$ cat config.mk
export PLATFORM = asap7
export DESIGN_NAME = rgb_pwm_driver
export DESIGN_NICKNAME = d
export VERILOG_FILES = /design/src/rtl/rgb_pwm_driver.sv
export SDC_FILE = /design/constraint.sdc
export NUM_CORES = 1
export LEC_CHECK = 0
export BUFFER_PORTS_ARGS = -buffer_cell BUFx3_ASAP7_75t_R
export CAP_MARGIN = 40
export CORE_MARGIN = 3
export CORE_UTILIZATION = 62
export CORNER = WC
export CTS_BUF_LIST = BUFx2_ASAP7_75t_R
export CTS_CLUSTER_DIAMETER = 8
export DETAILED_ROUTE_END_ITERATION = 12
export PLACE_DENSITY = 0.85
export SETUP_SLACK_MARGIN = 2.0
export SLEW_MARGIN = 20
export SYNTH_ARGS = -nofsm -noshare
export SYNTH_HDL_FRONTEND = slang
export SYNTH_HIERARCHICAL = 1
export SYNTH_MINIMUM_KEEP_SIZE = 0
export SYNTH_SLANG_ARGS = --single-unit
$ cat constraint.sdc
# times in ps, capacitances in fF
create_clock -name clk -period 559 [get_ports clk]
set_input_delay 55.9 -clock clk [delete_from_list [all_inputs] [get_ports clk]]
set_output_delay 55.9 -clock clk [all_outputs]
set_load 10 [all_outputs]
$ cat src/rtl/rgb_pwm_driver.sv
// RGB LED PWM driver with period-aligned double-buffered duties.
// Optional GAMMA_EN macro squares the intensity on load: (x*x+255)>>8.

module rgb_pwm_lane (
  input  logic       clk,
  input  logic       rst,
  input  logic       on,
  input  logic       run,
  input  logic       load,
  input  logic [7:0] pwm_cnt,
  input  logic [7:0] x,
  output logic       led
);
  logic [7:0] duty, duty_nxt;

`ifdef GAMMA_EN
  logic [15:0] sq;
  // 255*255 + 255 = 65280 still fits in 16 bits
  assign sq       = ({8'd0, x} * {8'd0, x}) + 16'd255;
  assign duty_nxt = sq[15:8];
`else
  assign duty_nxt = x;
`endif

  always_ff @(posedge clk or posedge rst) begin
    if (rst) begin
      duty <= '0;
      led  <= 1'b0;
    end else if (!on) begin
      duty <= '0;
      led  <= 1'b0;
    end else begin
      if (load) duty <= duty_nxt;
      // compares against the duty of the period in flight; the wrap-cycle
      // compare sees pwm_cnt==255 so the pin is low on that cycle
      led <= run & (pwm_cnt < duty);
    end
  end
endmodule

module rgb_pwm_driver #(
  parameter int PRESCALE = 4,
  parameter int PRE_W    = 16
) (
  input  logic       clk,
  input  logic       rst,
  input  logic       on,
  input  logic [7:0] r,
  input  logic [7:0] g,
  input  logic [7:0] b,
  output logic       led_r,
  output logic       led_g,
  output logic       led_b,
  output logic       period_start
);
  localparam int NUM_LANES = 3;
  localparam logic [PRE_W-1:0] PRE_MAX = PRE_W'(PRESCALE - 1);

  logic [PRE_W-1:0] pre_cnt;
  logic [7:0]       pwm_cnt;
  logic             run, tick, wrap, load;

  logic [NUM_LANES-1:0][7:0] lvl;
  logic [NUM_LANES-1:0]      leds;

  assign tick = run & (pre_cnt == PRE_MAX);
  assign wrap = tick & (pwm_cnt == 8'hff);
  assign load = on & (~run | wrap);

  always_ff @(posedge clk or posedge rst) begin
    if (rst) begin
      pre_cnt      <= '0;
      pwm_cnt      <= '0;
      run          <= 1'b0;
      period_start <= 1'b0;
    end else if (!on) begin
      pre_cnt      <= '0;
      pwm_cnt      <= '0;
      run          <= 1'b0;
      period_start <= 1'b0;
    end else begin
      run          <= 1'b1;
      period_start <= load;
      if (load) begin
        pre_cnt <= '0;
        pwm_cnt <= '0;
      end else if (tick) begin
        pre_cnt <= '0;
        pwm_cnt <= pwm_cnt + 8'd1;
      end else if (run) begin
        pre_cnt <= pre_cnt + 1'b1;
      end
    end
  end

  assign lvl = {b, g, r};

  genvar i;
  generate
    for (i = 0; i < NUM_LANES; i++) begin : g_lane
      rgb_pwm_lane u_lane (
        .clk     (clk),
        .rst     (rst),
        .on      (on),
        .run     (run),
        .load    (load),
        .pwm_cnt (pwm_cnt),
        .x       (lvl[i]),
        .led     (leds[i])
      );
    end
  endgenerate

  assign led_r = leds[0];
  assign led_g = leds[1];
  assign led_b = leds[2];
endmodule

==> summary.txt, run 1 <==
outcome: finished, final reports clean
most used standard cells in the synthesized netlist: DFFASRHQNx1_ASAP7_75t_R, NAND2x1_ASAP7_75t_R, OA211x2_ASAP7_75t_R, BUFx2_ASAP7_75t_R, INVx1_ASAP7_75t_R
depth of the CTS H-tree: 2
number of placed cells counting well taps: 418
main flop type after synthesis: DFFASRHQNx1_ASAP7_75t_R
part of the power in combinational logic: 23.4%
die area: 215 sq um
share of the synthesized area in the top cell type: 43.2%
Max Cap Viol: 0
layout net count: 415
worst r2r src: pre_cnt[9]$_DFF_PP0_
Critical Path Sink Type: register
leakage power total: 515 nW
post-CTS clock slew at the launch and capture registers of the worst setup and hold paths: 71 ps
die outline width: 14.7 um
post-synthesis cell count: 309
CTS Root Cell: BUFx2_ASAP7_75t_R
switching fraction of total power: 35.4%
Remaining Overflow, GRT: 0
worst path buffer plus inverter count: 1
layout cell share with drive strength beyond 1: 39.1%
worst slew margin relative to its limit: 46.0%
wire length of the first global-routing pass: 1280 um
core occupancy in the finished layout: 73.3%
VDD IR-drop max: 0.854 mV
CP Cell Sequence: AND4x1, AND5x2, NAND3x1, AOI21x1, INVx2, NAND2x1, OA211x2
logic depth of the worst register-to-register path: 7
Top delay family on crit path: simple AND/OR/NAND/NOR gates
antenna violation net count after detailed routing: 0
count leader, synth: DFFASRHQNx1_ASAP7_75t_R
critical path endpoint: g_lane[2].u_lane/duty[3]$_DFFE_PP0P_
cell type of the slowest stage on the worst timing path: DFFASRHQNx1_ASAP7_75t_R
worst clock skew: 10.8 ps
power density over cell area: 2370 mW/mm^2
arrival time worst endpoint: 581 ps
Detailed Routing Iterations Pass 1: 4
Area contributors post-synth: DFFASRHQNx1_ASAP7_75t_R, OA211x2_ASAP7_75t_R, NAND2x1_ASAP7_75t_R
M3 track demand over resource in global routing: 8.87%
global routing usage on M4: 2.18%
flip-flop and latch area: 20.1 sq um
vias in the first global route: 2714
Fill cells: 349
fraction of the mapped netlist area in simple logic gates: 24.4%
critical path launch point type: register
proportion of register bits with asynchronous set or reset after synthesis: 100%
CTS tree: done
half-perimeter wire length of the detailed placement result: 617 um
worst flop-to-flop path endpoint: g_lane[2].u_lane/duty[3]$_DFFE_PP0P_
weighted congestion reported at the end of routability-driven placement: 0.568
Fin Setup TNS: 0 ps
number of synthesis warnings: 35
largest family of logic cells by synthesized area: simple AND/OR/NAND/NOR gates
Fmax achieved: 1.92 GHz
switching pwr: 44.2 uW
total setup violations reported at the end of the flow: 0
number of CTS-inserted buffers: 5
Antenna Cells: 0
sequential share of power: 48.9%
shortest period the worst path allows: 522 ps
final count of pins violating max slew: 0
latest clock arrival within the worst-skew pair: 87 ps
Compound-Gate Fraction of Synth Area: 16.1%
average routed wire per standard cell: 1.89 um
Clock Sinks: 53
highest-utilization routing layer at the global route stage: M2
CP Launch Point: pre_cnt[9]$_DFF_PP0_
CP peak stage delay: 124 ps
setup repair after global routing missed its margin: false
worst min-delay path class: input port to async pin
All-Layer GR Usage: 4.52%
post-synthesis sequential element count: 53
DRC violation total after the first TritonRoute iteration: 170
Clock Power Share: 27.7%
initial core utilization: 64.7%
Final Non-Filler Cells: 451
endpoint required time on the critical path: 618 ps
Max clock buf depth: 2
P&R area growth vs syn: 13.4%
Die H: 14.7 um
sequential share of the synthesized area: 43.2%
Post-CTS Setup Bufs: 0
Global Route M2 Usage: 9.49%
synthesized area: 46.5 sq um
overall via count from detail_route: 3071
slew at the pin with the worst max-slew slack: 173 ps
final worst path period share: 93.4%
Final Routed Wirelength: 854 um
top cell type by total area after synthesis: DFFASRHQNx1_ASAP7_75t_R
final hold violation count: 0
average instance area after synthesis: 0.150 sq um
reg2reg setup slack: 37 ps
highest fanout seen on the critical path: 16
number of distinct library cell variants in the gate-level netlist after synthesis: 35
share of the synthesized netlist area taken by xor and xnor gates: 5.02%
area taken by multi-input logic gates: 21.9 sq um
Via-to-Cell Ratio: 6.81
top-level port count: 31
number of DRC violations after detailed routing: 0
Int Power: 80.3 uW
stages on the worst setup path: 7
number of port buffers: 30
number of standard-cell rows in the floorplan: 31
largest net degree at the start of global routing: 27
adder and majority gate portion of the synthesized area: 1.69%
core region area: 71.9 sq um
path type of the worst setup path: register to register
## worst min-delay path, stage by stage
cell               delay, ps
BUFx2_ASAP7_75t_R         23
BUFx3_ASAP7_75t_R         28
INVx1_ASAP7_75t_R         49
## cell families after synthesis
group	after synthesis
and+or+nand+nor	111
buffers and inverters	62
AOI/OAI and AO/OA	59
DFF	53
xor gates and xnor gates	14
adders and majority gates	6
other	4
## state kept, by name, indices dropped and copies added, names as in the netlist
name,flops
pre_cnt,16
period_start,1
pwm_cnt,8
g_lane.u_lane/duty,24
g_lane.u_lane/led,3
run,1
## through the flow
step | cell area (sq um) | total power [mW] | hold WS [ps] | setup slack (ps)
after global placement | 50.3 | 0.0890 | 93.5 | 62.7
final | 52.7 | 0.125 | 12.4 | 36.8
after global routing | 52.7 | 0.129 | 11.9 | 24.8
after detailed placement | 50.3 | 0.0894 | 93.0 | 56.2
after CTS | 51.2 | 0.124 | 1.02 | 42.8
after floorplan | 48.6 | 0.0857 | 37.0 | 22.0
## placed cells by master, fill, tap and decap left out, types with 4 or more instances in the layout
cell	n
AND2x4_ASAP7_75t_R	4
AND4x1_ASAP7_75t_R	7
XOR2x1_ASAP7_75t_R	6
OA211x2_ASAP7_75t_R	34
INVx2_ASAP7_75t_R	7
OR4x1_ASAP7_75t_R	7
OAI21x1_ASAP7_75t_R	5
MAJx2_ASAP7_75t_R	6
OR3x1_ASAP7_75t_R	10
INVx1_ASAP7_75t_R	20
DFFASRHQNx1_ASAP7_75t_R	53
AND3x1_ASAP7_75t_R	14
NOR2x1_ASAP7_75t_R	5
AND2x2_ASAP7_75t_R	9
AO21x1_ASAP7_75t_R	6
NAND2x1_ASAP7_75t_R	36
OR2x2_ASAP7_75t_R	7
TIEHIx1_ASAP7_75t_R	53
BUFx3_ASAP7_75t_R	30
BUFx2_ASAP7_75t_R	36
XOR2x2_ASAP7_75t_R	8
## layer usage
metal	routed length, um	part of all wire (%)	vias to the layer above
M6	0	0	0
M2	280	33	1702
M7	0	0	-
M4	106	12	30
M1	-	-	1152
M3	421	49	187
M5	45	5.3	0
## repair_timing
item,CTS,global route
gates resized for setup,0,0
hold buffers,5,20
endpoints found under the hold margin,31,20
## worst min-delay path by stage
stage | from | to | cells after the start
after floorplan | on | run$_DFF_PP0_ | 0
after global placement | rst | g_lane[1].u_lane/duty[6]$_DFFE_PP0P_ | 2
after detailed placement | rst | g_lane[1].u_lane/led$_DFF_PP0_ | 2
after CTS | g[1] | g_lane[1].u_lane/duty[1]$_DFFE_PP0P_ | 2
after global routing | rst | g_lane[1].u_lane/duty[3]$_DFFE_PP0P_ | 3
final | rst | g_lane[1].u_lane/duty[2]$_DFFE_PP0P_ | 3
## power by group through the flow
stage / sequential (mW) / clock (mW) / combinational (mW)
after floorplan: 0.0623 / 0 / 0.0234
after global placement: 0.0629 / 0 / 0.0261
after detailed placement: 0.0630 / 0 / 0.0265
after CTS: 0.0612 / 0.0354 / 0.0270
after global routing: 0.0615 / 0.0373 / 0.0307
final: 0.0612 / 0.0346 / 0.0292
## area by class of cell
cell class                 instances  share of cell area, %
multi-input combinational        190                   41.6
sequential                        53                   38.1
clock buffer                       5                  0.692
timing repair buffer              61                   9.27
clock inverter                     3                  0.332
inverter                          24                   2.10
tie                               53                   4.40
tap                               62                   3.43
(Power assumes the default switching activity.)
==> run 2: changes to the inputs <==
clock period = 584 ps   (was 559 ps; I/O delays follow)
==> run 2 against run 1 <==
Net effect:
- wire length shrank 2.3%
- maximum frequency grew 0.51%
- combinational power shrank 5%
- largest cell class unchanged
- final cell count shrank 0.67%
- global-route usage grew 0.14 points
- via count is essentially flat
- critical endpoint is now g_lane[0].u_lane/duty[6]$_DFFE_PP0P_
- utilization shrank 0.26 points
==> summary.txt, run 2 (same netlist as run 1, synthesis figures left out) <==
half-perimeter wire length of the detailed placement result: 616 um (-0.21%)
core region area: 71.9 sq um (unchanged)
CTS tree: done
worst min-delay path class: input port to register
largest reg by FF count: g_lane.u_lane/duty
number of port buffers: 30 (unchanged)
CTS Root Cell: BUFx2_ASAP7_75t_R
leading cell types in the layout, fill and taps excluded: DFFASRHQNx1_ASAP7_75t_R, TIEHIx1_ASAP7_75t_R, NAND2x1_ASAP7_75t_R
number of standard-cell rows in the floorplan: 31 (unchanged)
highest-utilization routing layer at the global route stage: M2
number of CTS-inserted buffers: 5 (unchanged)
Max clock buf depth: 2 (unchanged)
DRC violation total after the first TritonRoute iteration: 96 (-44%)
latest clock arrival within the worst-skew pair: 87 ps (about the same)
post-CTS clock slew at the launch and capture registers of the worst setup and hold paths: 70 ps (about the same)
global routing usage on M4: 2.01% (-0.17 points)
final count of pins violating max slew: 0 (unchanged)
layout net count: 413 (-0.48%)
path type of the worst setup path: register to register
VDD IR-drop max: 0.876 mV (+2.5%)
vias in the first global route: 2647 (-2.5%)
cts repair resizes: 0 (unchanged)
power density over cell area: 2280 mW/mm^2 (-4.0%)
final hold violation count: 0 (unchanged)
Detailed Routing Iterations Pass 1: 3 (-1)
worst slew margin relative to its limit: 44.1% (-1.9 points)
reg2reg setup slack: 64 ps (+28 ps)
Fmax achieved: 1.92 GHz (+0.51%)
slew at the pin with the worst max-slew slack: 179 ps (+6.23 ps)
Max Cap Viol: 0 (unchanged)
wire length of the first global-routing pass: 1320 um (+2.9%)
total power of the final layout: 120 uW (-4.4%)
arrival time worst endpoint: 580 ps (about the same)
average routed wire per standard cell: 1.86 um (-1.7%)
Critical Path Sink Type: register
number of DRC violations after detailed routing: 0 (unchanged)
Final Routed Wirelength: 834 um (-2.3%)
endpoint required time on the critical path: 645 ps (+27 ps)
overall via count from detail_route: 3070 (-0.033%)
Clock Sinks: 53 (unchanged)
Fill cells: 345 (-1.1%)
max reg flops: 24 (unchanged)
initial core utilization: 64.7% (unchanged)
layout cell share with drive strength beyond 1: 38.6% (-0.47 points)
All-Layer GR Usage: 4.66% (+0.14 points)
Global Route M2 Usage: 10.2% (+0.75 points)
depth of the CTS H-tree: 2 (unchanged)
top-level port count: 31 (unchanged)
shortest period the worst path allows: 520 ps (-2.63 ps)
die area: 215 sq um (unchanged)
Fin Setup TNS: 0 ps (unchanged)
Die H: 14.7 um (unchanged)
critical path launch point type: register
largest net degree at the start of global routing: 32 (+19%)
M3 track demand over resource in global routing: 8.75% (-0.13 points)
leakage power total: 512 nW (-0.55%)
outcome: finished, final reports clean
P&R area growth vs syn: 13.0%
total setup violations reported at the end of the flow: 0 (unchanged)
highest fanout seen on the critical path: 16 (unchanged)
DP Area: 50.2 sq um (-0.29%)
antenna violation net count after detailed routing: 0 (unchanged)
final worst path period share: 89.0% (-4.4 points)
Via-to-Cell Ratio: 6.85 (+0.64%)
die outline width: 14.7 um (unchanged)
Regs by FF count: g_lane.u_lane/duty (24), pre_cnt (16), pwm_cnt (8)
Antenna Cells: 0 (unchanged)
setup repair after global routing missed its margin: false
Remaining Overflow, GRT: 0 (unchanged)
Non-Filler Cell Area, Final: 52.5 sq um (-0.36%)
worst clock skew: 9.70 ps (-1.08 ps)
weighted congestion reported at the end of routability-driven placement: 0.559 (-1.6%)
-- run 2: changes by cell type in the layout (fill, tap and decap cells not counted), sizes merged --
cell  change
INV       -1
BUF       -2
-- run 2: what timing repair did --
| item | in CTS | in global routing |
|---|---|---|
| endpoints found under the hold margin | 30 | 21 |
| setup buffers | 0 | 0 |
| hold buffers | 4 | 21 |
-- run 2: power by group --
group          internal (mW)  leakage (nW)  switching, mW
Clock                0.00795          6.48         0.0254
Sequential            0.0550           103        0.00341
Combinational         0.0137           402         0.0136
-- run 2: path summary, 6_finish.rpt --
check / from / depth (start not counted) / endpoint
setup / recovery: pre_cnt[9]$_DFF_PP0_ / 7 / g_lane[0].u_lane/duty[6]$_DFFE_PP0P_
max in group asynchronous: rst / 4 / pre_cnt[7]$_DFF_PP0_
hold reg to reg: pre_cnt[3]$_DFF_PP0_ / 2 / pre_cnt[3]$_DFF_PP0_
min in group asynchronous: rst / 3 / g_lane[1].u_lane/duty[5]$_DFFE_PP0P_
setup reg to reg: pre_cnt[9]$_DFF_PP0_ / 7 / g_lane[0].u_lane/duty[6]$_DFFE_PP0P_
hold / removal: r[0] / 2 / g_lane[0].u_lane/duty[0]$_DFFE_PP0P_
-- run 2: area by class of cell --
class	count	area, sq um	share of cell area (%)
multi-input combinational	190	21.9	41.8
sequential	53	20.1	38.3
timing repair buffer	59	4.74	9.03
tie	53	2.32	4.42
tap	62	1.81	3.44
inverter	24	1.11	2.11
clock buffer	5	0.365	0.694
clock inverter	2	0.131	0.250
-- run 2: per-layer routing --
| metal | routed length [um] | vias to the layer above |
|---|---|---|
| M3 | 402 | 191 |
| M1 | - | 1146 |
| M2 | 271 | 1704 |
| M5 | 49 | 0 |
| M7 | 0 | - |
| M6 | 0 | 0 |
| M4 | 110 | 29 |
-- run 2: critical path, stage by stage (launching register included) --
cell,delay [ps]
DFFASRHQNx1_ASAP7_75t_R,123
AND4x1_ASAP7_75t_R,56
AND5x2_ASAP7_75t_R,90
NAND3x1_ASAP7_75t_R,30
AOI21x1_ASAP7_75t_R,49
INVx2_ASAP7_75t_R,65
NAND2x1_ASAP7_75t_R,34
OA211x2_ASAP7_75t_R,43
-- run 2: through the flow --
stage	hold slack (ps)	std cells	util (%)	setup slack, ps
3_3_place_gp	96.1	416	69.8	87.1
4_1_cts	0.0161	427	70.9	70.2
2_1_floorplan	39.5	358	-	47.0
5_1_grt	1.96	448	73.1	52.3
6_report	8.67	448	73.1	64.5
3_5_place_dp	96.6	416	69.8	80.4
==> run 3: changes to the inputs <==
--- a/config.mk
+++ b/config.mk
@@ -10,3 +10,3 @@
 export CORE_MARGIN = 3
-export CORE_UTILIZATION = 62
+export CORE_UTILIZATION = 56
 export CORNER = WC
@@ -15,3 +15,3 @@
 export DETAILED_ROUTE_END_ITERATION = 12
-export PLACE_DENSITY = 0.85
+export PLACE_DENSITY = 0.81
 export SETUP_SLACK_MARGIN = 2.0
==> constraint.sdc (replaced) <==
# times in ps, capacitances in fF
create_clock -name clk -period 475 [get_ports clk]
set_input_delay 71.25 -clock clk [delete_from_list [all_inputs] [get_ports clk]]
set_output_delay 71.25 -clock clk [all_outputs]
set_load 10 [all_outputs]
==> run 3 against run 2 <==
Net effect:
- non-clock buffer count down 3
- combinational power up 17%
- critical path depth unchanged
- flip-flop and latch count unchanged
- utilization down 5.9 points
- wire length down 1.4%
- setup slack worse by 56 ps
- final area up 0.19%
- count of clock-buffer cells in the layout unchanged
- critical path type unchanged
==> summary.txt, run 3 (same netlist as run 1, synthesis figures left out) <==
CTS Root Cell: BUFx2_ASAP7_75t_R
layout cell share with drive strength beyond 1: 38.5% (-0.059 points)
VDD IR-drop max: 1.07 mV (+23%)
routed wl M4: 117 um (+6.4%)
overall via count from detail_route: 3017 (-1.7%)
Clock Power Share: 30.3% (+2.4 points)
antenna violation net count after detailed routing: 0 (unchanged)
slew at the pin with the worst max-slew slack: 174 ps (-5.39 ps)
Final Routed Wirelength: 822 um (-1.4%)
final hold slack: 9.27 ps (+0.602 ps)
power density over cell area: 2830 mW/mm^2 (+24%)
Min-Delay Path Depth: 2 (unchanged)
outcome: finished, final reports clean
weighted congestion reported at the end of routability-driven placement: 0.574 (+2.7%)
Regs by FF count: g_lane.u_lane/duty (24), pre_cnt (16), pwm_cnt (8)
arrival time worst endpoint: 528 ps (-52 ps)
Int Power: 94.5 uW (+23%)
DP Worst Slack: 22.0 ps (-58.4 ps)
Detailed Routing Iterations Pass 1: 4 (+1)
total power of the final layout: 149 uW (+25%)
All-Layer GR Usage: 4.44% (-0.22 points)
vias in the first global route: 2774 (+4.8%)
final worst path period share: 98.1% (+9.2 points)
routed length on M2: 273 um (+0.74%)
Critical Path Sink Type: register
Max Cap Viol: 0 (unchanged)
latest clock arrival within the worst-skew pair: 89 ps (+3 ps)
largest reg by FF count: g_lane.u_lane/duty
number of DRC violations after detailed routing: 0 (unchanged)
worst min-delay path class: input port to register
worst slew margin relative to its limit: 45.8% (+1.7 points)
core region area: 78.4 sq um (+9.1%)
CTS tree: done
initial core utilization: 59.3% (-5.4 points)
Remaining Overflow, GRT: 0 (unchanged)
leakage power total: 522 nW (+2.0%)
leading cell types in the layout, fill and taps excluded: DFFASRHQNx1_ASAP7_75t_R, TIEHIx1_ASAP7_75t_R, NAND2x1_ASAP7_75t_R
M3 WL: 401 um (-0.25%)
switching fraction of total power: 36.2% (+0.77 points)
half-perimeter wire length of the detailed placement result: 647 um (+5.0%)
setup repair after global routing missed its margin: true
number of port buffers: 30 (unchanged)
Clock Sinks: 53 (unchanged)
wire length of the first global-routing pass: 1360 um (+3.0%)
shortest period the worst path allows: 466 ps (-53.3 ps)
sequential share of power: 48.0% (-0.9 points)
Max clock buf depth: 2 (unchanged)
logic depth of the worst register-to-register path: 7 (unchanged)
largest net degree at the start of global routing: 30 (-6.3%)
number of CTS-inserted buffers: 5 (unchanged)
DRC violation total after the first TritonRoute iteration: 103 (+7.3%)
layout net count: 410 (-0.73%)
top-level port count: 31 (unchanged)
critical path launch point type: register
final count of pins violating max slew: 0 (unchanged)
max reg flops: 24 (unchanged)
number of standard-cell rows in the floorplan: 32 (+3.2%)
depth of the CTS H-tree: 2 (unchanged)
final worst setup slack: 8.80 ps (-55.7 ps)
endpoint required time on the critical path: 537 ps (-107 ps)
cts repair resizes: 0 (unchanged)
total setup violations reported at the end of the flow: 0 (unchanged)
die area: 228 sq um (+6.3%)
Fmax achieved: 2.15 GHz (+11%)
post-CTS clock slew at the launch and capture registers of the worst setup and hold paths: 79 ps (+8 ps)
final hold violation count: 0 (unchanged)
highest fanout seen on the critical path: 16 (unchanged)
Antenna Cells: 0 (unchanged)
Via-to-Cell Ratio: 6.73 (-1.7%)
Die H: 15.1 um (+3.1%)
path type of the worst setup path: register to register
P&R area growth vs syn: 13.2%
average routed wire per standard cell: 1.83 um (-1.4%)
switching pwr: 54.0 uW (+27%)
part of the power in combinational logic: 21.7% (-1.5 points)
Post-CTS Setup Bufs: 0 (unchanged)
die outline width: 15.1 um (+3.1%)
worst clock skew: 10.7 ps (+0.993 ps)
==> run 3: cell count changes in the layout (fill, tap and decap cells not counted) <==
cell	before	now
BUFx2_ASAP7_75t_R	34	31
INVx4_ASAP7_75t_R	0	3
INVx2_ASAP7_75t_R	5	4
INVx3_ASAP7_75t_R	1	0
NAND3x1_ASAP7_75t_R	2	1
NAND3x2_ASAP7_75t_R	0	1
==> run 3: path summary, 6_finish.rpt <==
check / start / end / slack (ps)
setup / recovery: pwm_cnt[2]$_DFFE_PP0P_ / g_lane[2].u_lane/duty[6]$_DFFE_PP0P_ / 9
hold / removal: r[4] / g_lane[0].u_lane/duty[4]$_DFFE_PP0P_ / 9
setup reg to reg: pwm_cnt[2]$_DFFE_PP0P_ / g_lane[2].u_lane/duty[6]$_DFFE_PP0P_ / 9
hold reg to reg: pre_cnt[3]$_DFF_PP0_ / pre_cnt[3]$_DFF_PP0_ / 108
max in group asynchronous: rst / pre_cnt[15]$_DFF_PP0_ / 286
min in group asynchronous: rst / g_lane[0].u_lane/duty[5]$_DFFE_PP0P_ / 20
==> run 3: what timing repair did <==
action | CTS | global route
hold buffers | 1 | 0
hold endpoints to repair | 27 | 0
setup endpoints to repair | 0 | 6
==> run 3: worst max-delay path: stages, from the launching register on <==
cell	delay (ps)
DFFASRHQNx1_ASAP7_75t_R	121
OR4x1_ASAP7_75t_R	72
NOR2x1_ASAP7_75t_R	32
NAND3x2_ASAP7_75t_R	22
AOI21x1_ASAP7_75t_R	48
INVx2_ASAP7_75t_R	64
NAND2x1_ASAP7_75t_R	34
OA211x2_ASAP7_75t_R	43
==> run 3: power by group through the flow <==
| stage | Combinational [mW] | Clock (mW) | Sequential [mW] |
|---|---|---|---|
| 2_1_floorplan | 0.0292 | 0 | 0.0733 |
| 3_3_place_gp | 0.0316 | 0 | 0.0737 |
| 3_5_place_dp | 0.0321 | 0 | 0.0737 |
| 4_1_cts | 0.0322 | 0.0450 | 0.0716 |
| 5_1_grt | 0.0341 | 0.0478 | 0.0720 |
| 6_report | 0.0323 | 0.0451 | 0.0716 |
==> run 3: layout make-up <==
type / instances / area (sq um)
clock buffers: 5 / 0.365
clock inverters: 3 / 0.262
fillers: 410 / 25.8
inverters: 24 / 1.11
multi-input cells: 190 / 22.1
flip-flops and latches: 53 / 20.1
well taps: 64 / 1.87
tie cells: 53 / 2.32
repair buffers: 56 / 4.52
==> run 3: routing by layer <==
| metal | GRT usage (%) | part of all wire (%) | up-vias |
|---|---|---|---|
| M5 | 1.19 | 3.6 | 0 |
| M7 | 0 | 0 | - |
| M1 | - | - | 1142 |
| M2 | 9.53 | 33 | 1651 |
| M6 | 0 | 0 | 0 |
| M3 | 8.67 | 49 | 197 |
| M4 | 2.18 | 14 | 27 |
==> run 3: stage by stage <==
stage,instances,setup TNS [ps],area [sq um],util (%)
6_report,448,0,52.6,67.1
5_1_grt,448,-15.5,52.6,67.1
4_1_cts,448,0,52.6,67.1
3_5_place_dp,439,0,51.9,66.2
3_3_place_gp,439,0,51.9,66.2
2_1_floorplan,358,-519,49.3,-
